File: config.mk
export PLATFORM = ihp-sg13g2
export DESIGN_NAME = dbg_hart_ctl
export DESIGN_NICKNAME = d
export VERILOG_FILES = /design/src/rtl/dbg_hart_ctl.sv
export SDC_FILE = /design/constraint.sdc
export NUM_CORES = 1
export LEC_CHECK = 0
export BUFFER_PORTS_ARGS = -buffer_cell sg13g2_buf_2
export CAP_MARGIN = 5
export CORE_ASPECT_RATIO = 2
export CORE_UTILIZATION = 48
export CTS_CLUSTER_SIZE = 5
export DETAILED_ROUTE_END_ITERATION = 8
export PLACE_DENSITY = 0.87
export SLEW_MARGIN = 10
export SYNTH_ARGS = -nofsm -noshare
export SYNTH_HDL_FRONTEND = slang
export SYNTH_SLANG_ARGS = --single-unit
File: constraint.sdc
create_clock -name clk -period 1.6 [get_ports clk]
set_input_delay 0.32 -clock clk [delete_from_list [all_inputs] [get_ports clk]]
set_output_delay 0.32 -clock clk [all_outputs]
set_load 0.03 [all_outputs]
File: src/rtl/dbg_hart_ctl.sv
// Per-hart debug-mode controller: run/halt/resume sequencing,
// prioritised halt causes, address-match triggers and resumeack.
module dbg_hart_ctl #(
  parameter int XLEN = 32,
  parameter int NTRIG = 2,
  parameter bit RESET_HALT_EN = 1'b1
) (
  input  logic                     clk,
  input  logic                     rst_n,
  input  logic                     halt_req,
  input  logic                     resume_req,
  input  logic                     resethaltreq,
  input  logic                     dcsr_step,
  input  logic                     dcsr_ebreakm,
  input  logic                     instr_end,
  input  logic                     ebreak,
  input  logic                     interrupt,
  input  logic [XLEN-1:0]          pc_reg,
  input  logic [XLEN-1:0]          pc_next,
  input  logic                     mem_valid,
  input  logic                     mem_we,
  input  logic [XLEN-1:0]          mem_addr,
  input  logic                     core_quiesced,
  input  logic                     core_resumed,
  input  logic                     trig_we,
  input  logic [$clog2(NTRIG):0]   trig_idx,
  input  logic [2:0]               trig_cfg,
  input  logic [XLEN-1:0]          trig_addr,
  output logic                     debug_mode,
  output logic                     halt_core,
  output logic                     halted,
  output logic                     resume_core,
  output logic                     resume_ack,
  output logic [XLEN-1:0]          dpc,
  output logic                     dpc_we,
  output logic [2:0]               cause,
  output logic                     cause_we,
  output logic [NTRIG-1:0]         trig_hit
);

  typedef enum logic [1:0] {
    RUN,
    HALTING,
    HALTED,
    RESUMING
  } state_t;

  localparam logic [2:0] C_EBRK = 3'd1;
  localparam logic [2:0] C_TRIG = 3'd2;
  localparam logic [2:0] C_HREQ = 3'd3;
  localparam logic [2:0] C_STEP = 3'd4;
  localparam logic [2:0] C_RST  = 3'd5;

  state_t          state;
  logic [2:0]      cfg   [NTRIG];
  logic [XLEN-1:0] taddr [NTRIG];
  logic [NTRIG-1:0] match;
  logic            first_q;
  logic            rh_q;
  logic            step_q;
  logic            ack_q;
  logic            in_run;
  logic            ebk;
  logic            stp;
  logic            halt_now;
  logic [2:0]      cause_c;
  logic [XLEN-1:0] dpc_c;

  assign in_run = rst_n && (state == RUN);

  // cfg bits are {exec, store, load}
  always_comb begin
    match = '0;
    for (int i = 0; i < NTRIG; i++) begin
      match[i] = in_run && (
        (cfg[i][2] && instr_end &&
         pc_reg == taddr[i]) ||
        (cfg[i][1] && mem_valid && mem_we &&
         mem_addr == taddr[i]) ||
        (cfg[i][0] && mem_valid && !mem_we &&
         mem_addr == taddr[i]));
    end
  end

  assign ebk = ebreak && dcsr_ebreakm &&
               instr_end && !interrupt;
  assign stp = step_q && (instr_end || interrupt);

  always_comb begin
    halt_now = in_run;
    cause_c  = '0;
    dpc_c    = '0;
    if (|match) begin
      cause_c = C_TRIG;
      dpc_c   = pc_reg;
    end else if (ebk) begin
      cause_c = C_EBRK;
      dpc_c   = pc_reg;
    end else if (rh_q) begin
      cause_c = C_RST;
      dpc_c   = pc_reg;
    end else if (halt_req) begin
      cause_c = C_HREQ;
      dpc_c   = instr_end ? pc_next : pc_reg;
    end else if (stp) begin
      cause_c = C_STEP;
      dpc_c   = pc_next;
    end else begin
      halt_now = 1'b0;
    end
    if (!in_run) halt_now = 1'b0;
  end

  always_ff @(posedge clk) begin
    if (!rst_n) begin
      state    <= RUN;
      first_q  <= 1'b1;
      rh_q     <= 1'b0;
      step_q   <= 1'b0;
      ack_q    <= 1'b0;
      trig_hit <= '0;
      for (int i = 0; i < NTRIG; i++) begin
        cfg[i]   <= '0;
        taddr[i] <= '0;
      end
    end else begin
      first_q <= 1'b0;
      ack_q   <= 1'b0;
      if (halt_now) begin
        rh_q   <= 1'b0;
        step_q <= 1'b0;
      end
      if (first_q) rh_q <= RESET_HALT_EN && resethaltreq;
      unique case (state)
        RUN:
          if (halt_now) state <= HALTING;
        HALTING:
          if (core_quiesced) state <= HALTED;
        HALTED:
          if (resume_req) state <= RESUMING;
        RESUMING:
          if (core_resumed) begin
            state  <= RUN;
            ack_q  <= 1'b1;
            step_q <= dcsr_step;
          end
        default:
          state <= RUN;
      endcase
      // a config write to an entry also clears its sticky hit
      for (int i = 0; i < NTRIG; i++) begin
        if (halt_now && match[i]) trig_hit[i] <= 1'b1;
        if (trig_we && int'(trig_idx) == i) begin
          cfg[i]      <= trig_cfg;
          taddr[i]    <= trig_addr;
          trig_hit[i] <= 1'b0;
        end
      end
    end
  end

  assign debug_mode  = (state != RUN) || halt_now;
  assign halt_core   = (state == HALTING) ||
                       (state == HALTED) || halt_now;
  assign halted      = (state == HALTED);
  assign resume_core = (state == RESUMING);
  assign resume_ack  = ack_q;
  assign dpc_we      = halt_now;
  assign cause_we    = halt_now;
  assign dpc         = halt_now ? dpc_c : '0;
  assign cause       = halt_now ? cause_c : '0;

endmodule

After elaboration in Yosys (flattened, before gate mapping)
Memories as Yosys holds them, arrays and structs flattened. Cells that the tools add are included.

Flip-flop bits (word level): 8. RAM bits: 70. Word-level logic and storage cells: 113. Memories kept: 2.

Equality and inequality tests: 12. Multiplexer cells: 41. Bitwise gates (word level): 5. Reduce and logical (&&, ||, !) cells: 46.

Memory list: taddr (words 2, width 32, read ports 2, clocked after memory_dff 0, write ports 2, line 56) `logic [XLEN-1:0] taddr [NTRIG];`; cfg (words 2, width 3, read ports 2, clocked after memory_dff 0, write ports 2, line 55) `logic [2:0] cfg [NTRIG];`.

Operators with widths (count): 2-to-1 mux 32 bit (9); == test 32 bit (4); logical AND 1 bit (27); 2-to-1 mux 3 bit (8); 2-to-1 mux 1 bit (19); logical OR 1 bit (8); 2-to-1 mux 2 bit (4); != test 2 bit (second input constant) (4); one-hot mux 2 bit (4 select lines) (1); == test 2 bit (second input constant) (3); OR reduction 2 bit (3); zero test 2 bit (2); OR 1 bit (4); AND reduction 4 bit (1); nonzero test 2 bit (2); == test 2 x 1 -> 1 bit (second input constant) (1); zero test 1 bit (2); AND reduction 2 bit (1); NOT 1 bit (1).

Longest topological paths before layout
Gate-level depths: netlist (run 1).

Word-level depth: 12. Depth in mapped cells: 11. Depth with buffers taken out: 7.

Worst setup path before layout (run 1)
Ideal clock, no wire load.

Kind: input-to-output. Start point: in rst_n. End point: out dpc[10]. Data arrival time: 1487 ps. Data required time: 1280 ps. Setup slack: -207 ps. Stages: 10. Buffers on the path: 4. Path through: buf_1 -> nand3_1 -> nor4_1 -> nand4_1 -> and4_1 -> buf_4 -> and3_2 -> buf_8 -> buf_16 -> a21o_1.

Word-level cells in the longest chain between the ends: 6. Elaborated cells on any way between the ends: 8. Classes of those cells: 4 x mux; 4 x reduce/logical.

Ends and longest elaborated chain: from (decl) (line 9) `input logic rst_n,`; logical AND 1 bit * (line 69) `assign in_run = rst_n && (state == RUN);`; logical AND 1 bit (line 75) `match[i] = in_run && (`; OR reduction 2 bit (line 93) `if (|match) begin`; 2-to-1 mux 1 bit (line 93); 2-to-1 mux 1 bit (line 111) `if (!in_run) halt_now = 1'b0;`; 2-to-1 mux 32 bit * (line 170) `assign dpc = halt_now ? dpc_c : '0;`; to (decl) (line 34) `output logic [XLEN-1:0] dpc,`.

Every way passes the cells marked *; elsewhere a longest branch is shown, timed or not.

==> impl_metrics.yaml, run 1 <==
critical_path:
  path_cells: "xnor2_1 > nand4_1 > nor4_2 > nand4_1 > buf_2 > and4_2 > and3_2 > buf_2 > a21o_2 > buf_2"
  critPathMaxStageDelay_ns: 0.21
  crit_start: "taddr[0][53]"
  crit_path_top_delay_cell: "xnor2_1"
  ff2ff_setup_slack_ns: -0.02
  r2r_cells: 11
  r2r-start: "taddr[0][53]"
  crit_path_end_kind: "output port"
  critPathLaunchType: "flip-flop"
  r2r-end: "step_q"
  required_ns: 1.28
  crit_path_end: "dpc[28]"
  crit_top_cell: "buf_2"
  path_class: "reg -> out"
  crit_fanout: 7
  cp.arrival_ns: 2.01
floorplan:
  io_pins: 192
  coreArea_um2: 19600
  rows: 52
  initial_core_util_pct: 49.1
  tap_cells: 0
  fp.dieW_um: 135
  die_height_um: 235
  die-area_um2: 31800
routing:
  vias: 6628
  wl_per_cell_um: 30.5
  viasPerCell: 6.06
  wl_um: 33400
  drt_iter0_drc: 658
  drc: 0
  ant_nets: 0
  dr.pass1.iters: 4
timing:
  hold_viol_final: 0
  timing.final.crit_share_pct: 146
  slew_headroom_pct: 89.3
  drv_slew: 0
  layout_min_cycle_time_ns: 2.33
  worst_slack_ns: -0.728
  fmax_mhz: 430
  finalClockSkew_ns: 0.0100
  final-setup-viol-count: 41
  whs_ns: 0.218
  rsz0062_at_grt: "true"
  fanout_violations: 1
  worst_pin_slew_ns: 0.269
logic_synthesis:
  synth_area_um2: 9630
  synth.largest_area_cell: "dfrbpq_1"
  synth.distinct_cells: 28
  yosysSeqAreaShare_pct: 39.7
  synth.ff_latch_count: 78
  synthTopCellsByArea: "dfrbpq_1 (40%), xnor2_1 (17%), nand2_1 (11%), o21ai_1 (7.3%), a21o_1 (4.4%)"
  ys_warn_count: 1
  syn_inst: 642
  synth.avg_cell_area_um2: 15.0
  netlist.area_leader.share_pct: 39.7
min_path:
  hold_class: "in -> reg"
  worstHoldStart: "trig_addr[10]"
global_route:
  overflow: 0
  grt_pass1_wl_um: 46500
  grtUsageTotal_pct: 13.7
  antenna_found_initial: 0
  grt_max_degree: 17
  first_global_vias: 6229
placement:
  dp_cells: 1067
  io_buffers: 191
  place_congestion: 0.569
  dpl.hpwl_um: 25300
clock_tree:
  htreeDepth: 4
  cts_hold_buf: 0
  cts_tree: "done"
  insertion_delay_ns: 0.30
  cts_root_buffer: "buf_8"
  cts.clk_slew.worst_paths_ns: 0.03
  cts_made_buffers: 17
  cts.sinks: 78
  cts.path.max_buffers: 2
run:
  cap_violations: 0
power_and_ir_drop:
  total_power_w: 0.00598
  seq_power_share_pct: 46.5
  p_leak_nw: 453
  clockPowerShare_pct: 36.0
  cellPowerDensity_nw_per_um2: 411
  ir_worst_vdd_v: 0.00321
  internal_power_w: 0.00473
  sw_frac_of_total_pct: 20.9
  switchingPower_w: 0.00125
  power.share.combinational_pct: 17.5
layout:
  final_cells: 1094
  area_growth_pct: 51.4
  nets: 1242
  drive_above_1_share_pct: 28.2
  antenna_cells: 0
run_status:
  outcome: "finished with violations"
  violations: "max-fanout violations, negative setup slack"
-- metal layers --
| layer | GRT usage [%] | wire, um | up-vias |
|---|---|---|---|
| Metal2 | 33.5 | 15300 | 3036 |
| Metal1 | - | - | 3078 |
| Metal4 | 4.43 | 4840 | 16 |
| Metal5 | 0 | 38 | - |
| Metal3 | 18.8 | 13300 | 498 |
-- placed cells by master (no fill, tap or decap), types with 10 or more instances in the layout --
cell      count
xnor2_1     113
buf_8        39
nand2_1     143
buf_1       153
a21o_2       30
nand2b_1     16
inv_1        12
o21ai_1      77
nand3_1      10
buf_2       186
tiehi        78
buf_4        19
a21oi_1      37
buf_16       16
dfrbpq_1     72
nand4_1      35
-- flip-flops by register name, summed over array words and instances (netlist names) --
name,flops
cfg,6
step_q,1
first_q,1
taddr,64
trig_hit,2
rh_q,1
state,2
resume_ack,1
-- power by group through the flow --
stage,Combinational (W),Clock (W),Sequential [W]
6_report,0.00105,0.00215,0.00278
5_1_grt,0.00111,0.00223,0.00278
4_1_cts,0.000955,0.00216,0.00278
3_5_place_dp,0.000900,0,0.00280
3_3_place_gp,0.000879,0,0.00280
2_1_floorplan,0.000474,0,0.00279
-- cell usage after synthesis --
| cell type | number |
|---|---|
| nand2_1 | 144 |
| a22oi_1 | 1 |
| tiehi | 1 |
| nor2_2 | 1 |
| inv_1 | 10 |
| nor2b_1 | 5 |
| buf_16 | 3 |
| and4_1 | 2 |
| nand4_1 | 35 |
| buf_8 | 3 |
| xor2_1 | 6 |
| and3_2 | 1 |
| dfrbpq_1 | 78 |
| mux2_1 | 2 |
| buf_2 | 4 |
| nor2_1 | 6 |
| buf_1 | 29 |
| nand3_1 | 10 |
| buf_4 | 1 |
| and2_1 | 4 |
| o21ai_1 | 77 |
| a21o_1 | 33 |
| nor4_1 | 9 |
| nor3_1 | 8 |
| xnor2_1 | 113 |
| nand2b_1 | 16 |
| a221oi_1 | 2 |
| a21oi_1 | 38 |
-- repair_timing --
action | CTS | global route
gates resized for setup | 39 | 38
endpoints found under the setup margin | 41 | 41
pin swaps | 14 | 2
setup buffers | 4 | 4
-- critical path, delay by kind of cell (launching register included) --
family | cells | cell delay [ns]
buffers and inverters | 3 | 0.36
flip-flops | 1 | 0.20
AND/OR/NAND/NOR | 5 | 0.80
XOR/XNOR | 1 | 0.21
AO/OA/AOI/OAI | 1 | 0.14
-- stage by stage --
stage / setup TNS [ns] / instance area, um2 / utilization [%] / worst slack, ns
floorplan: -5.23 / 10300 / - / -0.164
global placement: -20.71 / 13300 / 67.5 / -0.572
detailed placement: -21.95 / 13300 / 67.6 / -0.606
CTS: -24.01 / 14300 / 72.7 / -0.662
global route: -29.24 / 14600 / 74.3 / -0.817
finish: -25.95 / 14600 / 74.3 / -0.728
-- worst min-delay path by stage --
| stage | endpoint | slack [ns] | depth (start not counted) |
|---|---|---|---|
| final | taddr[0][10] | 0.22 | 3 |
| after global routing | cfg[0][3] | 0.19 | 3 |
| after CTS | taddr[0][8] | 0.19 | 3 |
| after detailed placement | cfg[0][2] | 0.28 | 2 |
| after global placement | cfg[0][2] | 0.28 | 2 |
| after floorplan | cfg[0][0] | 0.26 | 2 |
-- kinds of logic after synthesis --
family	share of synthesized area (%)
AOI/OAI and AO/OA	15.6
other	0.0754
DFF	39.7
xor gates and xnor gates	17.9
buffers and inverters	5.43
muxes	0.377
and+or+nand+nor	20.9
-- area by class of cell --
cell class	instances	area (um2)
Multi-Input combinational cell	513	5390
Clock inverter	2	10.9
Timing Repair Buffer	396	3970
Clock buffer	17	749
Tie cell	78	566
Inverter	10	54.4
Fill cell	807	5050
Sequential cell	78	3830
Power figures use the tool's default switching activity.
==> inputs of run 2 (changes only) <==
--- a/config.mk
+++ b/config.mk
@@ -7,11 +7,13 @@
 export LEC_CHECK = 0
 export BUFFER_PORTS_ARGS = -buffer_cell sg13g2_buf_2
 export CAP_MARGIN = 5
+export CELL_PAD_IN_SITES_DETAIL_PLACEMENT = 1
+export CELL_PAD_IN_SITES_GLOBAL_PLACEMENT = 1
 export CORE_ASPECT_RATIO = 2
-export CORE_UTILIZATION = 48
+export CORE_UTILIZATION = 36
 export CTS_CLUSTER_SIZE = 5
 export DETAILED_ROUTE_END_ITERATION = 8
-export PLACE_DENSITY = 0.87
+export PLACE_DENSITY = 0.86
 export SLEW_MARGIN = 10
 export SYNTH_ARGS = -nofsm -noshare
 export SYNTH_HDL_FRONTEND = slang
==> impl_metrics.yaml, run 2 (synthesis gave the netlist of run 1 again) <==
timing:
  timing.final.crit_share_pct: 149
  finalClockSkew_ns: 0.0108
  slew_headroom_pct: 88.8
  layout_min_cycle_time_ns: 2.38
  drv_slew: 0
  final-setup-viol-count: 42
  rsz0062_at_grt: "true"
  hold_viol_final: 0
  fanout_violations: 1
  worst_slack_ns: -0.784
  worst_pin_slew_ns: 0.280
  fmax_mhz: 419
critical_path:
  crit_path_end: "dpc[23]"
  crit_path_end_kind: "output port"
  required_ns: 1.28
  cp.arrival_ns: 2.06
  path_class: "reg -> out"
  r2r-end: "state[0]"
  ff2ff_setup_slack_ns: -0.20
  crit_fanout: 8
  critPathLaunchType: "flip-flop"
  crit_start: "taddr[0][35]"
  r2r_cells: 9
  r2r-start: "taddr[0][35]"
layout:
  antenna_cells: 0
  fillers: 1895
  area_growth_pct: 49.9
  nets: 1244
  largestRegisters: "taddr: 64 flops, cfg: 6 flops"
  final_cell_mix: "buf_2 (201), buf_1 (154), nand2_1 (144)"
  final_cells: 1096
  seq_area_um2: 3820
  fin_area_um2: 14400
  largest_register: "taddr"
  final_common_cell: "buf_2"
  multi_input_comb_area_um2: 5410
  largest_register_ffs: 64
  drive_above_1_share_pct: 28.1
clock_tree:
  cts.path.max_buffers: 2
  cts_hold_buf: 0
  cts.clk_slew.worst_paths_ns: 0.03
  insertion_delay_ns: 0.30
  htreeDepth: 4
  cts_made_buffers: 17
  cts_tree: "done"
  cts.sinks: 78
  cts_root_buffer: "buf_8"
routing:
  wl_per_cell_um: 34.1
  metal4WireLength_um: 3880
  wl_metal2_um: 18500
  drt_iter0_drc: 451
  drc: 0
  wl_um: 37400
  dr.pass1.iters: 4
  wl_metal3_um: 15000
  viasPerCell: 5.91
  ant_nets: 0
  vias: 6480
placement:
  place_congestion: 0.553
  place_area_um2: 13300
  io_buffers: 191
  dp_cells: 1070
  dpl.hpwl_um: 29200
run_status:
  outcome: "finished with violations"
  violations: "max-fanout violations, negative setup slack"
floorplan:
  coreArea_um2: 26100
  fp.dieW_um: 151
  die-area_um2: 40100
  tap_cells: 0
  io_pins: 192
  initial_core_util_pct: 36.8
  die_height_um: 266
  rows: 60
power_and_ir_drop:
  total_power_w: 0.00599
  p_leak_nw: 701
  ir_worst_vdd_v: 0.00456
  cellPowerDensity_nw_per_um2: 415
global_route:
  antenna_found_initial: 0
  grt_pass1_wl_um: 52900
  first_global_vias: 6690
  grt_max_degree: 17
  overflow: 0
  grtUsageTotal_pct: 12.4
min_path:
  hold_class: "in -> reg"
run:
  cap_violations: 0
[run 2: metal layers]
| metal | part of all wire, % | global-route usage (%) | vias up |
|---|---|---|---|
| Metal5 | 0.021 | 0 | - |
| Metal4 | 10 | 3.30 | 6 |
| Metal3 | 40 | 17.1 | 329 |
| Metal2 | 50 | 30.7 | 3069 |
| Metal1 | - | - | 3076 |
[run 2: layout make-up]
type	instances	area share [%]
multi-input combinational	513	37.5
clock inverter	2	0.0754
sequential	78	26.5
timing repair buffer	398	26.5
tie	78	3.92
inverter	10	0.377
clock buffer	17	5.19
[run 2: worst min-delay path by stage]
| stage | startpoint | to | slack, ns | cells past startpoint |
|---|---|---|---|---|
| 3_3_place_gp | cfg[0][2] | cfg[0][2] | 0.28 | 2 |
| 4_1_cts | resethaltreq | rh_q | 0.19 | 3 |
| 3_5_place_dp | cfg[0][2] | cfg[0][2] | 0.29 | 2 |
| 2_1_floorplan | cfg[0][0] | cfg[0][0] | 0.26 | 2 |
| 5_1_grt | trig_cfg[0] | cfg[0][0] | 0.20 | 3 |
| 6_report | trig_cfg[1] | cfg[0][1] | 0.22 | 3 |
[run 2: what timing repair did]
item                                   4_1_cts  5_1_grt
endpoints found under the hold margin        0        0
pin swaps                                    9        7
setup endpoints to repair                   41       44
setup buffers                                7        4
resized for setup                           42       16
[run 2: power breakdown]
| group | switching [W] | internal [W] |
|---|---|---|
| clock | 0.000675 | 0.00150 |
| sequential | 0.0000516 | 0.00273 |
| combinational | 0.000562 | 0.000471 |
| total | 0.00129 | 0.00470 |
[run 2: critical path: stages, from the launching register on]
cell and delay (ns):
dfrbpq_1 0.21, buf_1 0.10, nand2b_1 0.07, nand4_1 0.17, nor4_1 0.28, nand3_1 0.26
and4_1 0.16, and3_2 0.15, buf_2 0.11, a21o_2 0.13, buf_2 0.12
[run 2: stage by stage]
stage | hold slack (ns) | TNS, ns | util (%) | worst slack (ns)
detailed placement | 0.294 | -26.11 | 50.8 | -0.634
finish | 0.216 | -29.94 | 55.3 | -0.784
CTS | 0.193 | -26.25 | 54.8 | -0.696
floorplan | 0.262 | -5.23 | - | -0.164
global route | 0.197 | -34.48 | 55.3 | -0.900
global placement | 0.281 | -23.72 | 50.7 | -0.624
==> inputs of run 3 (changes only) <==
--- a/config.mk
+++ b/config.mk
@@ -14,6 +14,8 @@
 export CTS_CLUSTER_SIZE = 5
 export DETAILED_ROUTE_END_ITERATION = 8
 export PLACE_DENSITY = 0.86
+export SETUP_SLACK_MARGIN = 0.15
+export SKIP_CTS_REPAIR_TIMING = 1
 export SLEW_MARGIN = 10
 export SYNTH_ARGS = -nofsm -noshare
 export SYNTH_HDL_FRONTEND = slang
==> impl_metrics.yaml, run 3 (synthesis gave the netlist of run 1 again) <==
floorplan:
  coreArea_um2: 26100
  rows: 60
  io_pins: 192
  die-area_um2: 40100
  die_height_um: 266
  tap_cells: 0
  fp.dieW_um: 151
  initial_core_util_pct: 36.8
clock_tree:
  cts_made_buffers: 17
  cts.clk_slew.worst_paths_ns: 0.03
  cts.sinks: 78
  cts_root_buffer: "buf_8"
  cts_tree: "done"
  cts.path.max_buffers: 2
  htreeDepth: 4
  insertion_delay_ns: 0.30
critical_path:
  crit_path_top_delay_cell: "nor4_1"
  r2r_cells: 11
  path_class: "reg -> out"
  ff2ff_setup_slack_ns: -0.11
  crit_path_end_kind: "output port"
  r2r-end: "step_q"
  path_buf_inv: 3
  path_delay_family: "simple AND/OR/NAND/NOR gates"
  worst-path-stages: 10
  critPathLaunchType: "flip-flop"
  critPathMaxStageDelay_ns: 0.23
  path_cells: "buf_1 > xnor2_1 > nand4_1 > nor4_1 > nand3_1 > and4_1 > and3_2 > buf_2 > a21o_2 > buf_4"
  crit_path_end: "dpc[17]"
  r2r-start: "taddr[0][4]"
  crit_fanout: 7
  crit_start: "taddr[0][4]"
  cp.arrival_ns: 1.98
  required_ns: 1.28
routing:
  drc: 0
  ant_nets: 0
  wl_metal2_um: 18700
  wl_metal3_um: 15200
  drt_iter0_drc: 402
  wl_um: 37900
  viasPerCell: 5.91
  dr.pass1.iters: 7
  vias: 6499
  wl_per_cell_um: 34.5
  metal4WireLength_um: 4030
run_status:
  violations: "max-fanout violations, negative setup slack"
  outcome: "finished with violations"
timing:
  fmax_mhz: 434
  worst_slack_ns: -0.705
  finalClockSkew_ns: 0.00758
  fanout_violations: 1
  final-setup-viol-count: 41
  worst_pin_slew_ns: 0.237
  rsz0062_at_grt: "true"
  hold_viol_final: 0
  slew_headroom_pct: 90.5
  drv_slew: 0
  timing.final.crit_share_pct: 144
  layout_min_cycle_time_ns: 2.30
  tns_ns: -26.55
layout:
  fin_area_um2: 14800
  area_growth_pct: 54.0
  largest_register_ffs: 64
  final_cell_mix: "buf_2 (179), buf_1 (152), nand2_1 (142)"
  largestRegisters: "taddr: 64 flops, cfg: 6 flops"
  largest_register: "taddr"
  final_common_cell: "buf_2"
  nets: 1248
  antenna_cells: 0
  drive_above_1_share_pct: 28.9
power_and_ir_drop:
  ir_worst_vdd_v: 0.00638
  total_power_w: 0.00609
  p_leak_nw: 693
  cellPowerDensity_nw_per_um2: 411
global_route:
  globalRoutemetal3Util_pct: 16.4
  first_global_vias: 6487
  gr-usage-metal2_pct: 29.2
  antenna_found_initial: 0
  grt_max_degree: 17
  grtUsageTotal_pct: 11.7
  grtUsagemetal4_pct: 2.60
  grt_pass1_wl_um: 50100
  overflow: 0
  top_usage_layer: "Metal2"
placement:
  dp_slack_ns: -0.588
  io_buffers: 191
  dpl.hpwl_um: 28400
  place_area_um2: 13400
  place_congestion: 0.550
run:
  cap_violations: 0
min_path:
  hold_class: "in -> reg"
-- run 3: cell count changes in the layout (fill, tap and decap cells not counted), sizes merged --
cell / previous run / this run
buf: 415 / 419
-- run 3: worst min path at each step --
stage,from,slack (ns),cells past startpoint,end
after global placement,cfg[0][2],0.29,2,cfg[0][2]
final,trig_addr[20],0.21,3,taddr[0][20]
after CTS,trig_addr[0],0.19,3,taddr[0][0]
after global routing,trig_addr[18],0.20,3,taddr[0][50]
after detailed placement,first_q,0.30,2,rh_q
after floorplan,cfg[0][0],0.26,2,cfg[0][0]
-- run 3: area by class of cell --
cell class / count / area, um2
inverters: 10 / 54.4
flip-flops and latches: 78 / 3830
fillers: 1861 / 11300
clock inverters: 2 / 10.9
clock buffers: 17 / 749
multi-input cells: 513 / 5410
tie cells: 78 / 566
repair buffers: 402 / 4200
-- run 3: per-layer routing --
| layer | vias to the layer above | part of all wire, % |
|---|---|---|
| Metal5 | - | 0.066 |
| Metal3 | 338 | 40 |
| Metal4 | 4 | 11 |
| Metal2 | 3083 | 49 |
| Metal1 | 3074 | - |
-- run 3: worst min-delay path: cells and delay by family --
| kind | cells | cell delay [ns] |
|---|---|---|
| simple gates | 1 | 0.05 |
| compound gates | 1 | 0.05 |
| buf+inv | 1 | 0.06 |
-- run 3: power by group --
group          internal (W)  total (W)  switching [W]
sequential          0.00273    0.00278      0.0000491
clock               0.00150    0.00220       0.000696
combinational      0.000538    0.00112       0.000579
total               0.00477    0.00609        0.00132
-- run 3: through the flow --
| stage | std cells | hold WS, ns | utilization (%) |
|---|---|---|---|
| global placement | 1066 | 0.288 | 51.2 |
| finish | 1100 | 0.215 | 56.8 |
| CTS | 1087 | 0.188 | 54.2 |
| global route | 1100 | 0.196 | 56.8 |
| detailed placement | 1068 | 0.304 | 51.3 |
| floorplan | 719 | 0.262 | - |
